--- src/rtl/uart_rx_pkg.sv ---
// Shared definitions for the parametrised UART receiver: parity encoding,
// register map, FSM state enum and error bit positions.
package uart_rx_pkg;

  typedef enum logic [1:0] {
    PAR_NONE = 2'b00,
    PAR_EVEN = 2'b01,
    PAR_ODD  = 2'b10,
    PAR_RSVD = 2'b11
  } parity_e;

  typedef enum logic [2:0] {
    ST_IDLE,
    ST_START,
    ST_DATA,
    ST_PARITY,
    ST_STOP1,
    ST_STOP2,
    ST_BREAK_WAIT
  } rx_state_e;

  localparam logic [3:0] ADDR_FRAME  = 4'b0100;
  localparam logic [3:0] ADDR_DIV_LO = 4'b0101;
  localparam logic [3:0] ADDR_DIV_HI = 4'b0110;

  localparam int ERR_PARITY  = 0;
  localparam int ERR_FRAMING = 1;
  localparam int ERR_OVERRUN = 2;

  function automatic logic majority3(input logic a, input logic b, input logic c);
    return (a & b) | (a & c) | (b & c);
  endfunction

endpackage

--- src/rtl/uart_rx_param_if.sv ---
// Configuration write bus and received-word/error output bundle of uart_rx_param.
// Handshakes: a config write happens on a cycle with c_valid & c_ready; a word
// moves on a cycle with valid_out & out_ready, and out is held while valid_out & !out_ready.
// error is meaningful only in the single cycle valid_error is high.
interface uart_rx_param_if #(
  parameter int WIDTH_CONFIG_ADDR = 4,
  parameter int WIDTH_CONFIG_DATA = 8,
  parameter int MAX_DATABITS      = 9,
  parameter int WIDTH_ERROR       = 3
);
  logic [WIDTH_CONFIG_ADDR-1:0] c_addr;
  logic [WIDTH_CONFIG_DATA-1:0] c_data;
  logic                         c_valid;
  logic                         c_ready;
  logic [MAX_DATABITS-1:0]      out;
  logic                         valid_out;
  logic                         out_ready;
  logic [WIDTH_ERROR-1:0]       error;
  logic                         valid_error;

  modport master (
    output c_addr, c_data, c_valid, out_ready,
    input  c_ready, out, valid_out, error, valid_error
  );

  modport slave (
    input  c_addr, c_data, c_valid, out_ready,
    output c_ready, out, valid_out, error, valid_error
  );
endinterface

--- src/rtl/uart_rx_fifo.sv ---
// Small synchronous FIFO for received words; output reads as zero while empty.
module uart_rx_fifo #(
  parameter int WIDTH = 9,
  parameter int AW    = 3
) (
  input  logic             clk,
  input  logic             rst,
  input  logic             push_i,
  input  logic [WIDTH-1:0] wdata_i,
  input  logic             pop_i,
  output logic [WIDTH-1:0] rdata_o,
  output logic             full_o,
  output logic             empty_o
);
  localparam int DEPTH = 2 ** AW;

  logic [WIDTH-1:0] mem_q [DEPTH];
  logic [AW-1:0]    wr_ptr_q, wr_ptr_d;
  logic [AW-1:0]    rd_ptr_q, rd_ptr_d;
  logic [AW:0]      cnt_q, cnt_d;
  logic             do_push, do_pop;

  assign empty_o = (cnt_q == '0);
  assign full_o  = (cnt_q == (AW+1)'(DEPTH));
  assign do_pop  = pop_i && !empty_o;
  // A pop in the same cycle frees the slot, so a push into a full FIFO is legal then.
  assign do_push = push_i && (!full_o || do_pop);
  assign rdata_o = empty_o ? '0 : mem_q[rd_ptr_q];

  always_comb begin
    wr_ptr_d = wr_ptr_q;
    rd_ptr_d = rd_ptr_q;
    cnt_d    = cnt_q;
    if (do_push) wr_ptr_d = wr_ptr_q + AW'(1);
    if (do_pop)  rd_ptr_d = rd_ptr_q + AW'(1);
    if (do_push && !do_pop) cnt_d = cnt_q + (AW+1)'(1);
    else if (do_pop && !do_push) cnt_d = cnt_q - (AW+1)'(1);
  end

  always_ff @(posedge clk or posedge rst) begin
    if (rst) begin
      wr_ptr_q <= '0;
      rd_ptr_q <= '0;
      cnt_q    <= '0;
    end else begin
      wr_ptr_q <= wr_ptr_d;
      rd_ptr_q <= rd_ptr_d;
      cnt_q    <= cnt_d;
    end
  end

  always_ff @(posedge clk) begin
    if (do_push) mem_q[wr_ptr_q] <= wdata_i;
  end
endmodule

--- src/rtl/uart_rx_param.sv ---
// Parametrised UART receiver: oversampled start/data/parity/stop decoding, runtime
// frame format and divisor, ready/valid output. UART_RX_FIFO_EN selects a FIFO over a holding register.
module uart_rx_param
  import uart_rx_pkg::*;
#(
  parameter int          WIDTH_CONFIG_ADDR = 4,
  parameter int          WIDTH_CONFIG_DATA = 8,
  parameter int          MAX_DATABITS      = 9,
  parameter int          OVERSAMPLE        = 16,
  parameter logic [15:0] DEFAULT_DIV       = 16'd26,
  parameter int          FIFO_AW           = 3,
  parameter int          WIDTH_ERROR       = 3
) (
  input  logic           clk,
  input  logic           rst_n,
  input  logic           in,
  uart_rx_param_if.slave bus,
  output rx_state_e      dbg_state_o
);
  localparam int NBW = $clog2(MAX_DATABITS + 1);
  localparam int PW  = $clog2(OVERSAMPLE);
  localparam logic [PW-1:0]  PH_EARLY = PW'(OVERSAMPLE / 2 - 1);
  localparam logic [PW-1:0]  PH_MID   = PW'(OVERSAMPLE / 2);
  localparam logic [PW-1:0]  PH_LATE  = PW'(OVERSAMPLE / 2 + 1);
  localparam logic [PW-1:0]  PH_LAST  = PW'(OVERSAMPLE - 1);
  localparam logic [NBW-1:0] RST_NBITS = NBW'(8);

  rx_state_e state_q, state_d;

  logic [2:0] sync_q;
  logic       in_s, fall;

  parity_e          cfg_par_q, cfg_par_d, frm_par_q, frm_par_d;
  logic             cfg_stop2_q, cfg_stop2_d, frm_stop2_q, frm_stop2_d;
  logic [NBW-1:0]   cfg_nbits_q, cfg_nbits_d, frm_nbits_q, frm_nbits_d;
  logic [15:0]      cfg_div_q, cfg_div_d, frm_div_q, frm_div_d;
  logic [4:0]       nb_req;
  logic             cfg_we;

  logic [15:0]             tick_cnt_q, tick_cnt_d;
  logic [PW-1:0]           phase_q, phase_d;
  logic [2:0]              smp_q, smp_d;
  logic [NBW-1:0]          bit_cnt_q, bit_cnt_d;
  logic [MAX_DATABITS-1:0] data_q, data_d;
  logic                    par_err_q, par_err_d;

  logic tick, at_vote, bit_end, vote_live, vote_held, parity_en;
  logic eof, eof_frm_err, eof_par_err, frame_ok;
  logic push, pop, overrun, report;

  logic [WIDTH_ERROR-1:0] err_q, err_d, err_bits;
  logic                   verr_q, verr_d;

  // Line synchroniser; the third stage only feeds falling-edge detection.
  always_ff @(posedge clk or posedge rst_n) begin
    if (rst_n) sync_q <= 3'b111;
    else       sync_q <= {sync_q[1:0], in};
  end
  assign in_s = sync_q[1];
  assign fall = sync_q[2] && !sync_q[1];

  assign bus.c_ready = (state_q == ST_IDLE);
  assign dbg_state_o = state_q;
  assign cfg_we      = bus.c_valid && bus.c_ready;

  always_comb begin
    cfg_par_d   = cfg_par_q;
    cfg_stop2_d = cfg_stop2_q;
    cfg_nbits_d = cfg_nbits_q;
    cfg_div_d   = cfg_div_q;
    nb_req      = {1'b0, bus.c_data[6:3]} + 5'd5;
    if (cfg_we) begin
      if (bus.c_addr == WIDTH_CONFIG_ADDR'(ADDR_FRAME)) begin
        cfg_par_d   = parity_e'(bus.c_data[1:0]);
        cfg_stop2_d = bus.c_data[2];
        cfg_nbits_d = (nb_req > 5'(MAX_DATABITS)) ? NBW'(MAX_DATABITS) : NBW'(nb_req);
      end else if (bus.c_addr == WIDTH_CONFIG_ADDR'(ADDR_DIV_LO)) begin
        cfg_div_d[7:0] = bus.c_data[7:0];
      end else if (bus.c_addr == WIDTH_CONFIG_ADDR'(ADDR_DIV_HI)) begin
        cfg_div_d[15:8] = bus.c_data[7:0];
      end
    end
  end

  assign tick      = (tick_cnt_q == frm_div_q);
  assign at_vote   = tick && (phase_q == PH_LATE);
  assign bit_end   = tick && (phase_q == PH_LAST);
  assign vote_live = majority3(smp_q[0], smp_q[1], in_s);
  assign vote_held = majority3(smp_q[0], smp_q[1], smp_q[2]);
  assign parity_en = (frm_par_q == PAR_EVEN) || (frm_par_q == PAR_ODD);

  always_comb begin
    state_d     = state_q;
    frm_par_d   = frm_par_q;
    frm_stop2_d = frm_stop2_q;
    frm_nbits_d = frm_nbits_q;
    frm_div_d   = frm_div_q;
    tick_cnt_d  = tick ? 16'd0 : tick_cnt_q + 16'd1;
    phase_d     = phase_q;
    smp_d       = smp_q;
    bit_cnt_d   = bit_cnt_q;
    data_d      = data_q;
    par_err_d   = par_err_q;
    eof         = 1'b0;
    eof_frm_err = 1'b0;

    if (tick) begin
      phase_d = (phase_q == PH_LAST) ? '0 : phase_q + PW'(1);
      if (phase_q == PH_EARLY) smp_d[0] = in_s;
      if (phase_q == PH_MID)   smp_d[1] = in_s;
      if (phase_q == PH_LATE)  smp_d[2] = in_s;
    end

    case (state_q)
      ST_IDLE: begin
        if (fall) begin
          // Bit timing restarts on the edge; the frame format is frozen here.
          state_d     = ST_START;
          tick_cnt_d  = 16'd0;
          phase_d     = '0;
          frm_par_d   = cfg_par_q;
          frm_stop2_d = cfg_stop2_q;
          frm_nbits_d = cfg_nbits_q;
          frm_div_d   = cfg_div_q;
          bit_cnt_d   = '0;
          data_d      = '0;
          par_err_d   = 1'b0;
        end
      end
      ST_START: begin
        if (bit_end) state_d = vote_held ? ST_IDLE : ST_DATA;
      end
      ST_DATA: begin
        if (bit_end) begin
          data_d[bit_cnt_q] = vote_held;
          if (bit_cnt_q == frm_nbits_q - NBW'(1)) state_d = parity_en ? ST_PARITY : ST_STOP1;
          else bit_cnt_d = bit_cnt_q + NBW'(1);
        end
      end
      ST_PARITY: begin
        if (bit_end) begin
          par_err_d = vote_held != ((^data_q) ^ (frm_par_q == PAR_ODD));
          state_d   = ST_STOP1;
        end
      end
      ST_STOP1: begin
        if (at_vote) begin
          if (!vote_live) begin
            eof         = 1'b1;
            eof_frm_err = 1'b1;
            state_d     = ST_BREAK_WAIT;
          end else if (!frm_stop2_q) begin
            eof     = 1'b1;
            state_d = ST_IDLE;
          end
        end else if (bit_end) begin
          state_d = ST_STOP2;
        end
      end
      ST_STOP2: begin
        if (at_vote) begin
          eof         = 1'b1;
          eof_frm_err = !vote_live;
          state_d     = vote_live ? ST_IDLE : ST_BREAK_WAIT;
        end
      end
      ST_BREAK_WAIT: begin
        if (in_s) state_d = ST_IDLE;
      end
      default: state_d = ST_IDLE;
    endcase
  end

  always_ff @(posedge clk or posedge rst_n) begin
    if (rst_n) begin
      state_q     <= ST_IDLE;
      cfg_par_q   <= PAR_NONE;
      cfg_stop2_q <= 1'b0;
      cfg_nbits_q <= RST_NBITS;
      cfg_div_q   <= DEFAULT_DIV;
      frm_par_q   <= PAR_NONE;
      frm_stop2_q <= 1'b0;
      frm_nbits_q <= RST_NBITS;
      frm_div_q   <= DEFAULT_DIV;
      tick_cnt_q  <= '0;
      phase_q     <= '0;
      smp_q       <= 3'b111;
      bit_cnt_q   <= '0;
      data_q      <= '0;
      par_err_q   <= 1'b0;
    end else begin
      state_q     <= state_d;
      cfg_par_q   <= cfg_par_d;
      cfg_stop2_q <= cfg_stop2_d;
      cfg_nbits_q <= cfg_nbits_d;
      cfg_div_q   <= cfg_div_d;
      frm_par_q   <= frm_par_d;
      frm_stop2_q <= frm_stop2_d;
      frm_nbits_q <= frm_nbits_d;
      frm_div_q   <= frm_div_d;
      tick_cnt_q  <= tick_cnt_d;
      phase_q     <= phase_d;
      smp_q       <= smp_d;
      bit_cnt_q   <= bit_cnt_d;
      data_q      <= data_d;
      par_err_q   <= par_err_d;
    end
  end

  assign eof_par_err = eof && par_err_q;
  assign frame_ok    = eof && !eof_par_err && !eof_frm_err;

`ifdef UART_RX_FIFO_EN
  logic                    fifo_full, fifo_empty;
  logic [MAX_DATABITS-1:0] fifo_rdata;

  assign pop     = !fifo_empty && bus.out_ready;
  assign push    = frame_ok && (!fifo_full || pop);
  assign overrun = frame_ok && fifo_full && !pop;

  uart_rx_fifo #(
    .WIDTH (MAX_DATABITS),
    .AW    (FIFO_AW)
  ) u_fifo (
    .clk     (clk),
    .rst     (rst_n),
    .push_i  (push),
    .wdata_i (data_q),
    .pop_i   (pop),
    .rdata_o (fifo_rdata),
    .full_o  (fifo_full),
    .empty_o (fifo_empty)
  );

  assign bus.out       = fifo_rdata;
  assign bus.valid_out = !fifo_empty;
`else
  logic                    hold_valid_q, hold_valid_d;
  logic [MAX_DATABITS-1:0] hold_q, hold_d;

  assign pop     = hold_valid_q && bus.out_ready;
  assign push    = frame_ok && (!hold_valid_q || pop);
  assign overrun = frame_ok && hold_valid_q && !pop;

  always_comb begin
    hold_valid_d = hold_valid_q;
    hold_d       = hold_q;
    if (pop) hold_valid_d = 1'b0;
    if (push) begin
      hold_valid_d = 1'b1;
      hold_d       = data_q;
    end
  end

  always_ff @(posedge clk or posedge rst_n) begin
    if (rst_n) begin
      hold_valid_q <= 1'b0;
      hold_q       <= '0;
    end else begin
      hold_valid_q <= hold_valid_d;
      hold_q       <= hold_d;
    end
  end

  assign bus.out       = hold_q;
  assign bus.valid_out = hold_valid_q;
`endif

  assign report = eof_par_err || eof_frm_err || overrun;

  always_comb begin
    err_bits              = '0;
    err_bits[ERR_PARITY]  = eof_par_err;
    err_bits[ERR_FRAMING] = eof_frm_err;
    err_bits[ERR_OVERRUN] = overrun;
    err_d                 = report ? err_bits : err_q;
    verr_d                = report;
  end

  always_ff @(posedge clk or posedge rst_n) begin
    if (rst_n) begin
      err_q  <= '0;
      verr_q <= 1'b0;
    end else begin
      err_q  <= err_d;
      verr_q <= verr_d;
    end
  end

  assign bus.error       = err_q;
  assign bus.valid_error = verr_q;
endmodule

--- src/flat_wrapper.sv ---
// flat-port wrapper written by rule: the top's interface ports become plain ports
module uart_rx_param_flat import uart_rx_pkg::*;
#(
  parameter int          WIDTH_CONFIG_ADDR = 4,
  parameter int          WIDTH_CONFIG_DATA = 8,
  parameter int          MAX_DATABITS      = 9,
  parameter int          OVERSAMPLE        = 16,
  parameter logic [15:0] DEFAULT_DIV       = 16'd26,
  parameter int          FIFO_AW           = 3,
  parameter int          WIDTH_ERROR       = 3
)
  (clk, rst_n, in, dbg_state_o, bus_c_addr, bus_c_data, bus_c_valid, bus_out_ready, bus_c_ready, bus_out, bus_valid_out, bus_error, bus_valid_error);
  uart_rx_param_if #(.WIDTH_CONFIG_ADDR(WIDTH_CONFIG_ADDR), .WIDTH_CONFIG_DATA(WIDTH_CONFIG_DATA), .MAX_DATABITS(MAX_DATABITS), .WIDTH_ERROR(WIDTH_ERROR)) bus_i ();
  input  logic clk;
  input  logic rst_n;
  input  logic in;
  output rx_state_e dbg_state_o;
  input wire logic [$bits(bus_i.c_addr)-1:0] bus_c_addr;
  input wire logic [$bits(bus_i.c_data)-1:0] bus_c_data;
  input wire logic [$bits(bus_i.c_valid)-1:0] bus_c_valid;
  input wire logic [$bits(bus_i.out_ready)-1:0] bus_out_ready;
  output wire logic [$bits(bus_i.c_ready)-1:0] bus_c_ready;
  output wire logic [$bits(bus_i.out)-1:0] bus_out;
  output wire logic [$bits(bus_i.valid_out)-1:0] bus_valid_out;
  output wire logic [$bits(bus_i.error)-1:0] bus_error;
  output wire logic [$bits(bus_i.valid_error)-1:0] bus_valid_error;
  assign bus_i.c_addr = bus_c_addr;
  assign bus_i.c_data = bus_c_data;
  assign bus_i.c_valid = bus_c_valid;
  assign bus_i.out_ready = bus_out_ready;
  assign bus_c_ready = bus_i.c_ready;
  assign bus_out = bus_i.out;
  assign bus_valid_out = bus_i.valid_out;
  assign bus_error = bus_i.error;
  assign bus_valid_error = bus_i.valid_error;
  uart_rx_param #(.WIDTH_CONFIG_ADDR(WIDTH_CONFIG_ADDR), .WIDTH_CONFIG_DATA(WIDTH_CONFIG_DATA), .MAX_DATABITS(MAX_DATABITS), .OVERSAMPLE(OVERSAMPLE), .DEFAULT_DIV(DEFAULT_DIV), .FIFO_AW(FIFO_AW), .WIDTH_ERROR(WIDTH_ERROR)) u_core (.clk(clk), .rst_n(rst_n), .in(in), .bus(bus_i), .dbg_state_o(dbg_state_o));
endmodule
--- config.mk ---
export PLATFORM = ihp-sg13g2
export DESIGN_NAME = uart_rx_param_flat
export DESIGN_NICKNAME = d
export VERILOG_FILES = /design/src/rtl/uart_rx_pkg.sv /design/src/rtl/uart_rx_param_if.sv /design/src/rtl/uart_rx_fifo.sv /design/src/rtl/uart_rx_param.sv /design/src/flat_wrapper.sv
export SDC_FILE = /design/constraint.sdc
export NUM_CORES = 1
export LEC_CHECK = 0
export ABC_AREA = 1
export BUFFER_PORTS_ARGS = -buffer_cell sg13g2_buf_2
export CORE_MARGIN = 17
export CORE_UTILIZATION = 35
export DETAILED_ROUTE_END_ITERATION = 6
export PLACE_DENSITY_LB_ADDON = 0.3
export REMOVE_ABC_BUFFERS = 1
export SLEW_MARGIN = 40
export SYNTH_ARGS = -nofsm -noshare
export SYNTH_HDL_FRONTEND = slang
export SYNTH_SLANG_ARGS = --single-unit
export TNS_END_PERCENT = 10
--- constraint.sdc ---
create_clock -name clk -period 2.77 [get_ports clk]
set_clock_uncertainty 0.05 [all_clocks]
set_input_delay 0.4155 -clock clk [delete_from_list [all_inputs] [get_ports clk]]
set_output_delay 0.4155 -clock clk [all_outputs]
set_load 0.005 [all_outputs]
=== Word-level counts from Yosys, hierarchy flattened ===
Cells that the tools add are included.

* Register bits after elaboration: 103
* ROM bits: 0
* Logic and storage cells: 156
* RAM bits: 0
* Output and inout port bits: 18
* Latch bits: 0
* Memories kept: 0

* Add/sub/neg operators: 5
* Magnitude comparators: 3
* Multiply operators: 0
* Muxes and demuxes: 47
* Equality and inequality tests: 28
* Reductions and logical operators: 38
* Shift operators: 0
* Bitwise operators: 12
* Div/mod/pow operators: 0

{| class="wikitable"
|+ Operators by type and width
! kind !! number
|-
| 2-to-1 mux 16 bit || 3
|-
| 2-to-1 mux 3 bit || 13
|-
| 2-to-1 mux 4 bit || 8
|-
| case mux 3 bit (7 select lines) || 1
|-
| 2-to-1 mux 9 bit || 2
|-
| case mux 9 bit (2 select lines) || 1
|-
| adder 16 x 1 -> 16 bit (second input constant) || 1
|-
| == test 16 bit || 1
|-
| == test 4 x 3 -> 1 bit (second input constant) || 4
|-
| == test 4 bit (second input constant) || 3
|-
| logical AND 1 bit || 12
|-
| 2-to-1 mux 1 bit || 12
|-
| inequality test 2 x 1 -> 1 bit (second input constant) || 6
|-
| AND reduction 2 bit || 5
|-
| bitwise mux 9 bit || 1
|-
| == test 3 bit (second input constant) || 3
|-
| AND reduction 3 bit || 3
|-
| AND reduction 9 bit || 1
|-
| XOR reduction 9 bit || 1
|-
| adder 4 x 1 -> 4 bit (second input constant) || 2
|-
| case mux 4 bit (2 select lines) || 1
|-
| AND reduction 4 bit || 2
|-
| == test 3 x 2 -> 1 bit (second input constant) || 2
|-
| logical NOT 1 bit || 6
|-
| 23 further kinds || 39
|}

=== Logic depth before layout (Yosys ltp) ===
Gate-level depths: netlist of run 1.

* Depth after elaboration: 13
* Mapped depth: 15

=== Worst setup path after synthesis of run 1 ===
Ideal clock, no wire load.

* Path kind: reg-to-reg
* Start: reg u_core.tick_cnt_q[14]
* End: reg u_core.data_q[3]
* Library setup time: 119 ps
* Path buffers: 1
* Data required time: 2601 ps
* Setup slack: 1403 ps
* Data arrival time: 1198 ps
* Cell stages (with the launch flop): 16
* Path through: dfrbpq_1 xnor2_1 inv_1 nor2_1 nand2_1 nor2_1 inv_1 nor2_2 nand3_1 nor2_1 nand3_1 nand2_1 buf_8 nand2_1 nand2_1 nand2_1

* Word-level cells in the longest chain between the ends: 4

{| class="wikitable"
|+ RTL lines
! what !! RTL line !! RTL
|-
| start: declaration || uart_rx_param.sv:40 || <nowiki>logic [15:0] tick_cnt_q, tick_cnt_d;</nowiki>
|-
| start signal: assignment || uart_rx_param.sv:201 || <nowiki>tick_cnt_q <= tick_cnt_d;</nowiki>
|-
| == test 16 bit || uart_rx_param.sv:85 || <nowiki>assign tick = (tick_cnt_q == frm_div_q);</nowiki>
|-
| logical AND 1 bit || uart_rx_param.sv:87 || <nowiki>assign bit_end = tick && (phase_q == PH_LAST);</nowiki>
|-
| inequality test 2 x 1 -> 1 bit (no line) || - ||
|-
| AND reduction 3 bit (no line) || - ||
|-
| end signal: assignment || uart_rx_param.sv:205 || <nowiki>data_q <= data_d;</nowiki>
|-
| end: declaration || uart_rx_param.sv:44 || <nowiki>logic [MAX_DATABITS-1:0] data_q, data_d;</nowiki>
|}

Every way passes these cells.
A chain may end at the register's enable or synchronous reset.

=== Worst setup path in the final report of run 1 ===
* Start: reg u_core.tick_cnt_q[5]
* End: reg u_core.data_q[4]

The elaborated chain is that of the path after synthesis.

==> metrics, run 1 <==
status=finished, violations left; failing checks=max-fanout violations; post-DR vias/cell=5.93; Least-Margin Pin Slew=0.316 ns; drt pass-1 iters=4; FP Rows=43; H-tree Lvls=4; Resized Gates After CTS=0; CTS Hold Bufs=0; Reg power frac=56.5%; Clock power frac=28.3%; final wirelength=15.8 mm; hold depth=0; Die Area=39500 um2; fin crit period=1.77 ns; reg2reg end=u_core.data_q[4]; clock slew at reported path FFs=about 0.030 ns; DRT Metal2 WL=7.96 mm; Horiz. Die Dim=199 um; count of different cell masters after synthesis=27; XOR/XNOR Fraction of Synth Area=5.95%; Multi-input gate area=~4000 um2; worst setup margin=1.00 ns; max-fanout violation count=1; maximum vdd drop=6.43 mV; internal power=3.65 mW; Final Hold Viols=0; Inserted Clock Buffers=17; GRT overflow=0; R2R cell count=12; Hold Crit Class=flip-flop to flip-flop; Final Wtd Congestion=0.511; WL per Instance=23.0 um; Sw Share=21.1%; Vias=4063; CP Launch Type=flip-flop; syn avg cell area=roughly 16 um2; Max Root-Sink Buffers=2; r2r setup slk=1.00 ns; Slew Viols, Final=0; setup_tns=0 ns; simple-gate share of the synthesized area=27.0%; first-pass GRT wire length=25.8 mm; 1st-iter DRT viols=210; Post-Route Utilization=40.0%; WS Path Type=flip-flop to flip-flop; Rel. slew slack=87.4%; # DRC=0; post-synthesis compound-gate area fraction=under 10%; Nets=just under 700; layout cell share with drive strength beyond 1=under 10%; Max Cap Viol=0; TAP cells=0; most frequent cells in the layout=nand2_1, dfrbpq_1, inv_1, nor2_1, nand3_1; sequential cell area=between 5000 and 6000 um2; fillcell total=1654; RSZ-0062 raised after global routing=false; Port Buf Inserts=34; Yosys warning count=1; count of final setup violators=0; register area share after synthesis=between 50% and 60%; synthesis-stage register bit count=103; commonest non-fill, non-tap cell in the layout=nand2_1; WP data required=2.90 ns; fin crit share=63.8%; critical path launch point=u_core.tick_cnt_q[5]; worst hold endpoint=u_core.sync_q[1]; crit-path max FO=8; antenna-violating nets left=0; Placeable Area=26700 um2; Sinks on Clock Net=103; initial core utilization=35.6%; fmax=approximately 0.57 GHz; number of inserted diodes=0; PD cells=433 nW/um2; clock tree root driver cell=buf_8; Worst-Skew Late Latency=about 0.29 ns; placed wire-length estimate=12.3 mm; post-synthesis cell count=612; Area Growth Syn to Fin=12.1%; CTS tree=built; CP endpoint kind=flip-flop; Top Metal Used=Metal4; largest family of logic cells by synthesized area=simple AND/OR/NAND/NOR gates; largest net degree at the start of global routing=17; initial antenna violation count=0; Comb power frac=between 10% and 20%; Pleak=~1100 nW; routed wl Metal4=395 um; mux cell area share after synthesis=3.43%; RR Startpoint=u_core.tick_cnt_q[5]; Tot GR Track Use=5.52%; Worst EP arrival=1.89 ns; Mapped Area=9510 um2; Metal3 WL post-DR=7.42 mm; vias in the first global route=4178; Switching Power=about 1000 uW; I/O Pins=35; pre-CTS setup slack=1.01 ns; Die Span Y=199 um; post-CTS setup buffer count=0; Hold Crit Start=u_core.sync_q[0]
[kinds of logic after synthesis]
| kind of cell | Yosys count |
|---|---|
| XOR/XNOR | 39 |
| multiplexers | 18 |
| AO/OA/AOI/OAI | 48 |
| flip-flops | 103 |
| AND/OR/NAND/NOR | 315 |
| buffers and inverters | 89 |
[Yosys cell counts, drive strengths merged]
| cell | number | area share, % |
|---|---|---|
| nand3b | 2 | 0.27 |
| o21ai | 37 | 3.5 |
| nand3 | 40 | 3.8 |
| nand4 | 6 | 0.69 |
| and2 | 1 | 0.095 |
| a22oi | 1 | 0.11 |
| nor4 | 2 | 0.34 |
| nand2b | 9 | 0.86 |
| xnor2 | 27 | 4.1 |
| dfrbpq | 103 | 53 |
| nand2 | 139 | 11 |
| buf | 21 | 2.1 |
| and3 | 1 | 0.13 |
| nor3 | 40 | 4.1 |
| inv | 68 | 3.9 |
| xor2 | 12 | 1.8 |
| nor2 | 70 | 5.4 |
| a21oi | 10 | 0.95 |
| mux2 | 18 | 3.4 |
| nor2b | 5 | 0.48 |
[through the flow]
| step | hold slack [ns] | power [mW] | area [um2] | cells |
|---|---|---|---|---|
| 3_3_place_gp | 0.135 | 3.32 | 9870 | 659 |
| 6_report | 0.144 | 4.62 | 10700 | 685 |
| 3_5_place_dp | 0.134 | 3.33 | 9870 | 659 |
| 4_1_cts | 0.143 | 4.66 | 10700 | 685 |
| 2_1_floorplan | 0.134 | 3.14 | 9310 | 591 |
| 5_1_grt | 0.150 | 4.84 | 10700 | 685 |
[power by group through the flow]
stage               registers, mW  clock network (mW)  logic, mW
global placement             2.63                   0      0.686
floorplan                    2.58                   0      0.555
detailed placement           2.64                   0      0.698
finish                       2.61                1.31      0.703
CTS                          2.62                1.33      0.704
global route                 2.65                1.39      0.802
[layout make-up]
type	instances	share of cell area (%)
multi-input combinational	420	36.5
timing repair buffer	68	5.21
clock buffer	17	7.03
sequential	103	47.3
inverter	68	3.47
clock inverter	9	0.459
[layer usage]
layer	up-vias	GRT usage, %
Metal5	-	0
Metal1	2178	-
Metal2	1840	13.0
Metal3	45	9.33
Metal4	0	0.112
[how the worst max path moves through the flow]
stage,to,slack (ns),cells after the start
after floorplan,u_core.bit_cnt_q[0],0.32,1
after global placement,u_core.data_q[7],1.01,12
after detailed placement,u_core.data_q[4],1.01,12
after CTS,u_core.data_q[4],0.99,12
after global routing,u_core.data_q[4],0.76,12
final,u_core.data_q[4],1.00,12
[worst max-delay path, stage by stage, from the launching register on]
cell and delay (ns):
dfrbpq_1 0.23, xnor2_1 0.14, nand2_1 0.08, nor3_1 0.11, nand2_1 0.10, nor3_1 0.17
nand2_1 0.10, nor2_1 0.10, nand2_1 0.13, nand2_2 0.11, buf_1 0.17, nand3_1 0.11
nand2_1 0.05
[state kept, by name (all words and copies together) (netlist names), 4 cells and up]
signal / count
u_core.data_q: 9
u_core.frm_nbits_q: 4
u_core.tick_cnt_q: 16
u_core.phase_q: 4
u_core.cfg_div_q: 16
u_core.bit_cnt_q: 4
u_core.frm_div_q: 16
u_core.bus.out: 9
u_core.cfg_nbits_q: 4
No activity file was read; power rests on OpenSTA's default activity.
==> run 2, diff against run 1 <==
==> constraint.sdc (replaced) <==
create_clock -name clk -period 1.7 [get_ports clk]
set_clock_uncertainty 0.05 [all_clocks]
set_input_delay 0.255 -clock clk [delete_from_list [all_inputs] [get_ports clk]]
set_output_delay 0.255 -clock clk [all_outputs]
set_load 0.005 [all_outputs]
==> run 2 against run 1 <==
The flow still finishes with violations (max-fanout violations). Cell count increased by 5.1%. Largest cell class unchanged. Total power rose by 67%. Non-clock buffer count rose by 35. Setup slack got worse by 0.89 ns. Worst hold slack got worse by 0.090 ns.
==> metrics, run 2 (synthesis results as in run 1) <==
critical-path cell list=xnor2_1 -> nand2_1 -> nor3_1 -> nand2_1 -> nor2_2 -> nand4_1 -> nor4_2 -> buf_2 -> buf_8 -> nand3_1 -> nand2_1; vias in the first global route=4320; Pleak=1030 nW; maximum vdd drop=5.80 mV; FP Rows=43; Crit path buffers/inverters=2; Die Span Y=199 um; Switching Power=1.68 mW; number of inserted diodes=0; GRT overflow=0; fin crit period=1.59 ns; Placeable Area=26700 um2; Die Area=just under 40000 um2; Hold Crit Class=input pin to flip-flop; Hold Slack=0.0533 ns; drt pass-1 iters=4; PD cells=696 nW/um2; Max Cap Viol=0; CP Launch Type=flip-flop; crit-path max FO=8; # DRC=0; post-route cell area=11100 um2; Sw Share=21.8%; max-fanout violation count=1; 1st-iter DRT viols=around 170; Max Root-Sink Buffers=2; fin crit share=93.6%; setup_tns=0 ns; clock slew at reported path FFs=0.03 ns; layout cell share with drive strength beyond 1=between 10% and 20%; placed wire-length estimate=12.8 mm; dpl cell area=10100 um2; Sinks on Clock Net=103; clock tree root driver cell=buf_8; post-DR vias/cell=5.78; CTS tree=built; Final Wtd Congestion=roughly 0.5; first-pass GRT wire length=26.2 mm; Least-Margin Pin Slew=~0.28 ns; status=finished, violations left; largest net degree at the start of global routing=17; Area Growth Syn to Fin=16.3%; WS Path Type=flip-flop to flip-flop; Crit-path slowest cell=dfrbpq_1; fmax=around 0.63 GHz; RSZ-0062 raised after global routing=true; final wirelength=16.4 mm; Nets=730; CP peak stage delay=0.22 ns; Worst-Skew Late Latency=0.31 ns; count of final setup violators=0; Pwr Total=7.70 mW; Horiz. Die Dim=around 200 um; I/O Pins=35; most frequent cell on the critical path=nand2_1; internal power=6.03 mW; Port Buf Inserts=34; Rel. slew slack=89.0%; WL per Instance=about 23 um; H-tree Lvls=4; Reg power frac=55.4%; Post-Route Utilization=41.5%; TAP cells=0; Clock power frac=between 20% and 30%; Final Hold Viols=0; largest registers=u_core.cfg_div_q (16), u_core.frm_div_q (16), u_core.tick_cnt_q (16); initial antenna violation count=0; Comb power frac=16.7%; Vias=4165; antenna-violating nets left=0; WP data required=1.84 ns; Worst path top cell family by delay=simple AND/OR/NAND/NOR gates; failing checks=max-fanout violations; Slew Viols, Final=0; Tot GR Track Use=under 10%; Worst EP arrival=1.73 ns; fillcell total=1651; CP endpoint kind=flip-flop; Inserted Clock Buffers=17; commonest non-fill, non-tap cell in the layout=nand2_1; most frequent cells in the layout=nand2_1, dfrbpq_1, inv_1, nor2_1, buf_1; initial core utilization=35.6%
run 2: changes by cell type in the layout (fill, tap and decap cells not counted), sizes merged:
cell         change
buf             +34
dlygate4sd3      +1
run 2: worst paths after layout:
path	start	endpoint	cells past startpoint	slack, ns
hold reg to reg	u_core.sync_q[0]	u_core.sync_q[1]	0	0.14
setup / recovery	u_core.frm_div_q[12]	u_core.bus.out[0]	11	0.11
min in group asynchronous	rst_n	u_core.cfg_nbits_q[2]	2	0.22
max in group asynchronous	rst_n	u_core.frm_div_q[6]	4	0.83
hold / removal	bus_c_data[1]	u_core.cfg_div_q[1]	2	0.05
setup reg to reg	u_core.frm_div_q[12]	u_core.bus.out[0]	11	0.11
run 2: layout make-up:
cell class | count | area [um2] | share of cell area, %
clock buffers | 17 | 749 | 6.77
repair buffers | 103 | 880 | 7.95
clock inverters | 9 | 49.0 | 0.443
inverters | 68 | 370 | 3.35
multi-input cells | 420 | 3950 | 35.7
flip-flops and latches | 103 | 5060 | 45.8
run 2: timing repair:
item / in CTS / in global routing
endpoints found under the hold margin: 1 / 0
hold buffers: 1 / 0
gates resized for setup: 0 / 22
setup endpoints to repair: 0 / 40
setup buffers: 0 / 12
run 2: through the flow:
stage                     setup WS, ns  instances
final                            0.109        720
after global routing           -0.0280        720
after CTS                       0.0651        708
after detailed placement        0.0767        681
after global placement           0.115        681
after floorplan                 -0.585        591
run 2: routing by layer:
metal,up-vias,GRT usage (%),routed length [um]
Metal2,1853,13.2,8260
Metal5,-,0,0
Metal4,0,0,375
Metal3,69,9.93,7760
Metal1,2243,-,-
run 2: power by group through the flow:
| stage | clock network (mW) | registers, mW | logic [mW] |
|---|---|---|---|
| detailed placement | 0 | 4.30 | 1.19 |
| finish | 2.15 | 4.27 | 1.28 |
| CTS | 2.19 | 4.27 | 1.20 |
| floorplan | 0 | 4.21 | 0.904 |
| global route | 2.27 | 4.32 | 1.44 |
| global placement | 0 | 4.29 | 1.16 |
==> run 3, diff against run 2 <==
--- a/config.mk
+++ b/config.mk
@@ -5,7 +5,6 @@
 export SDC_FILE = /design/constraint.sdc
 export NUM_CORES = 1
 export LEC_CHECK = 0
-export ABC_AREA = 1
 export BUFFER_PORTS_ARGS = -buffer_cell sg13g2_buf_2
 export CORE_MARGIN = 17
 export CORE_UTILIZATION = 35
==> run 3 against run 2 <==
The run still ends with max-fanout violations unresolved. Sequential share of layout area grew 2.4 points. Sequential power shrank 1%. Non-clock buffer count shrank 5. Global-route usage shrank 0.20 points. Critical path type unchanged. Largest cell class unchanged.
==> metrics, run 3 <==
status=finished, violations left; failing checks=max-fanout violations; DRT Metal2 WL=8.00 mm; largest net degree at the start of global routing=17; CP endpoint kind=flip-flop; initial core utilization=35.5%; count of different cell masters after synthesis=31; reg2reg end=u_core.bus.out[5]; Crit-path slowest cell=nor4_2; WP data required=1.83 ns; I/O Pins=35; syn avg cell area=19.1 um2; max-fanout violation count=1; commonest non-fill, non-tap cell in the layout=dfrbpq_1; RSZ-0062 raised after global routing=true; synth cell count leaders=dfrbpq_1, mux2_1, nor2_1; fin crit share=between 90% and 100%; Inserted Clock Buffers=17; fillcell total=1530; drt pass-1 iters=5; routed wl Metal4=243 um; Post-Route Utilization=41.3%; final wirelength=15.1 mm; Vias=approximately 3600; Pleak=996 nW; crit-path max FO=8; clock tree root driver cell=buf_8; post-synthesis cell count=474; CP Launch Type=flip-flop; WS Path Type=flip-flop to flip-flop; synthesis-stage register bit count=103; Slew Viols, Final=0; Area Growth Syn to Fin=16.2%; count of final setup violators=0; Max Cap Viol=0; leading register cell type out of synthesis=dfrbpq_1; Sinks on Clock Net=103; Synth area leaders=dfrbpq_1, mux2_1, xnor2_1; area share of the largest cell type after synthesis=55.8%; CTS tree=built; number of inserted diodes=0; largest registers=u_core.cfg_div_q (16), u_core.frm_div_q (16), u_core.tick_cnt_q (16); Mapped Area=approximately 9000 um2; PD cells=718 nW/um2; Final Wtd Congestion=0.465; layout cell share with drive strength beyond 1=16.0%; FP Rows=42; R2R cell count=8; WL per Instance=roughly 26 um; Pwr Total=roughly 7.5 mW; clock slew at reported path FFs=roughly 0.030 ns; antenna-violating nets left=0; Worst EP arrival=1.76 ns; placed wire-length estimate=11.5 mm; Port Buf Inserts=34; Tot GR Track Use=under 10%; critical-path cell list=xnor2_1 -> nand4_1 -> nor4_2 -> and3_1 -> nor2b_2 -> nand3b_1 -> buf_4 -> mux2_1; Die Area=between 30000 and 40000 um2; Rel. slew slack=89.5%; Least-Margin Pin Slew=0.262 ns; initial antenna violation count=0; Placeable Area=25500 um2; Hold Crit Class=input pin to flip-flop; # DRC=0; Final Hold Viols=0; Synth area leader=dfrbpq_1; first-pass GRT wire length=24.3 mm; Max Root-Sink Buffers=2; post-DR vias/cell=about 6; most common cell in the netlist=dfrbpq_1; register area share after synthesis=55.8%; TAP cells=0; crit path to=u_core.bus.out[5]; r2r setup slk=0.06 ns; vias in the first global route=3792; critical path launch point=u_core.tick_cnt_q[12]; maximum vdd drop=7.59 mV; most frequent cells in the layout=dfrbpq_1, buf_1, mux2_1, nor2_1, buf_2; RR Startpoint=u_core.tick_cnt_q[12]; Horiz. Die Dim=195 um; fmax=0.611 GHz; Nets=585; Yosys warning count=1; H-tree Lvls=4; Die Span Y=a little under 200 um; GRT overflow=0; CP peak stage delay=approximately 0.23 ns; 1st-iter DRT viols=123; Metal3 WL post-DR=slightly below 7 mm; Worst-Skew Late Latency=0.30 ns; fin crit period=1.64 ns
## run 3: kinds of logic (layout without fill, tap and decap cells)
family,after synthesis,after routing,share of synthesized area (%)
DFF,103,103,55.8
muxes,49,49,9.84
and+or+nand+nor,152,152,14.5
xor gates and xnor gates,50,50,8.03
buffers and inverters,45,146,3.75
AOI/OAI and AO/OA,75,75,8.03
## run 3: worst min path at each step
stage | cells past startpoint | start | to | slack, ns
2_1_floorplan | 0 | u_core.sync_q[0] | u_core.sync_q[1] | 0.13
4_1_cts | 2 | in | u_core.sync_q[0] | 0.001
5_1_grt | 2 | bus_c_data[7] | u_core.cfg_div_q[7] | 0.08
6_report | 2 | bus_c_data[4] | u_core.cfg_div_q[4] | 0.09
3_5_place_dp | 0 | u_core.sync_q[0] | u_core.sync_q[1] | 0.14
3_3_place_gp | 0 | u_core.sync_q[0] | u_core.sync_q[1] | 0.14
## run 3: through the flow
stage	hold slack (ns)	area [um2]	TNS, ns	setup slack, ns	std cells
floorplan	0.134	8820	-61.21	-0.585	451
global placement	0.141	9560	0	0.0683	542
detailed placement	0.141	9560	-0.00686	-0.00686	542
CTS	0.00140	10400	0	0.00933	568
global route	0.0759	10500	-0.621	-0.0807	575
finish	0.0857	10500	0	0.0636	575
## run 3: metal layers
layer	track usage (%)	share of wire [%]
Metal5	0	0
Metal2	13.6	53
Metal3	8.95	45
Metal4	0	1.6
## run 3: timing repair
action                     in CTS  in global routing
pin swaps                       1                 12
hold endpoints to repair        0                  1
resized for setup               1                 26
cloned                          0                  0
setup buffers                   0                  6
setup endpoints to repair       1                 33
hold buffers                    0                  1
## run 3: area by class of cell
class	instances	area (um2)	share of cell area [%]
inverters	22	120	1.14
multi-input cells	326	3700	35.2
clock buffers	17	749	7.13
flip-flops and latches	103	5060	48.2
clock inverters	9	49.0	0.466
repair buffers	98	826	7.86
## run 3: worst max-delay path: cells and delay by family (launching register included)
family | cells | cell delay [ns]
simple gates | 5 | 0.82
flops | 1 | 0.21
xor+xnor | 1 | 0.15
buf+inv | 1 | 0.14
mux | 1 | 0.14
## run 3: where the power goes
group / switching [mW] / internal, mW / total, mW
combinational: 0.590 / 0.598 / 1.19
clock: 0.712 / 1.42 / 2.14
sequential: 0.232 / 3.99 / 4.22
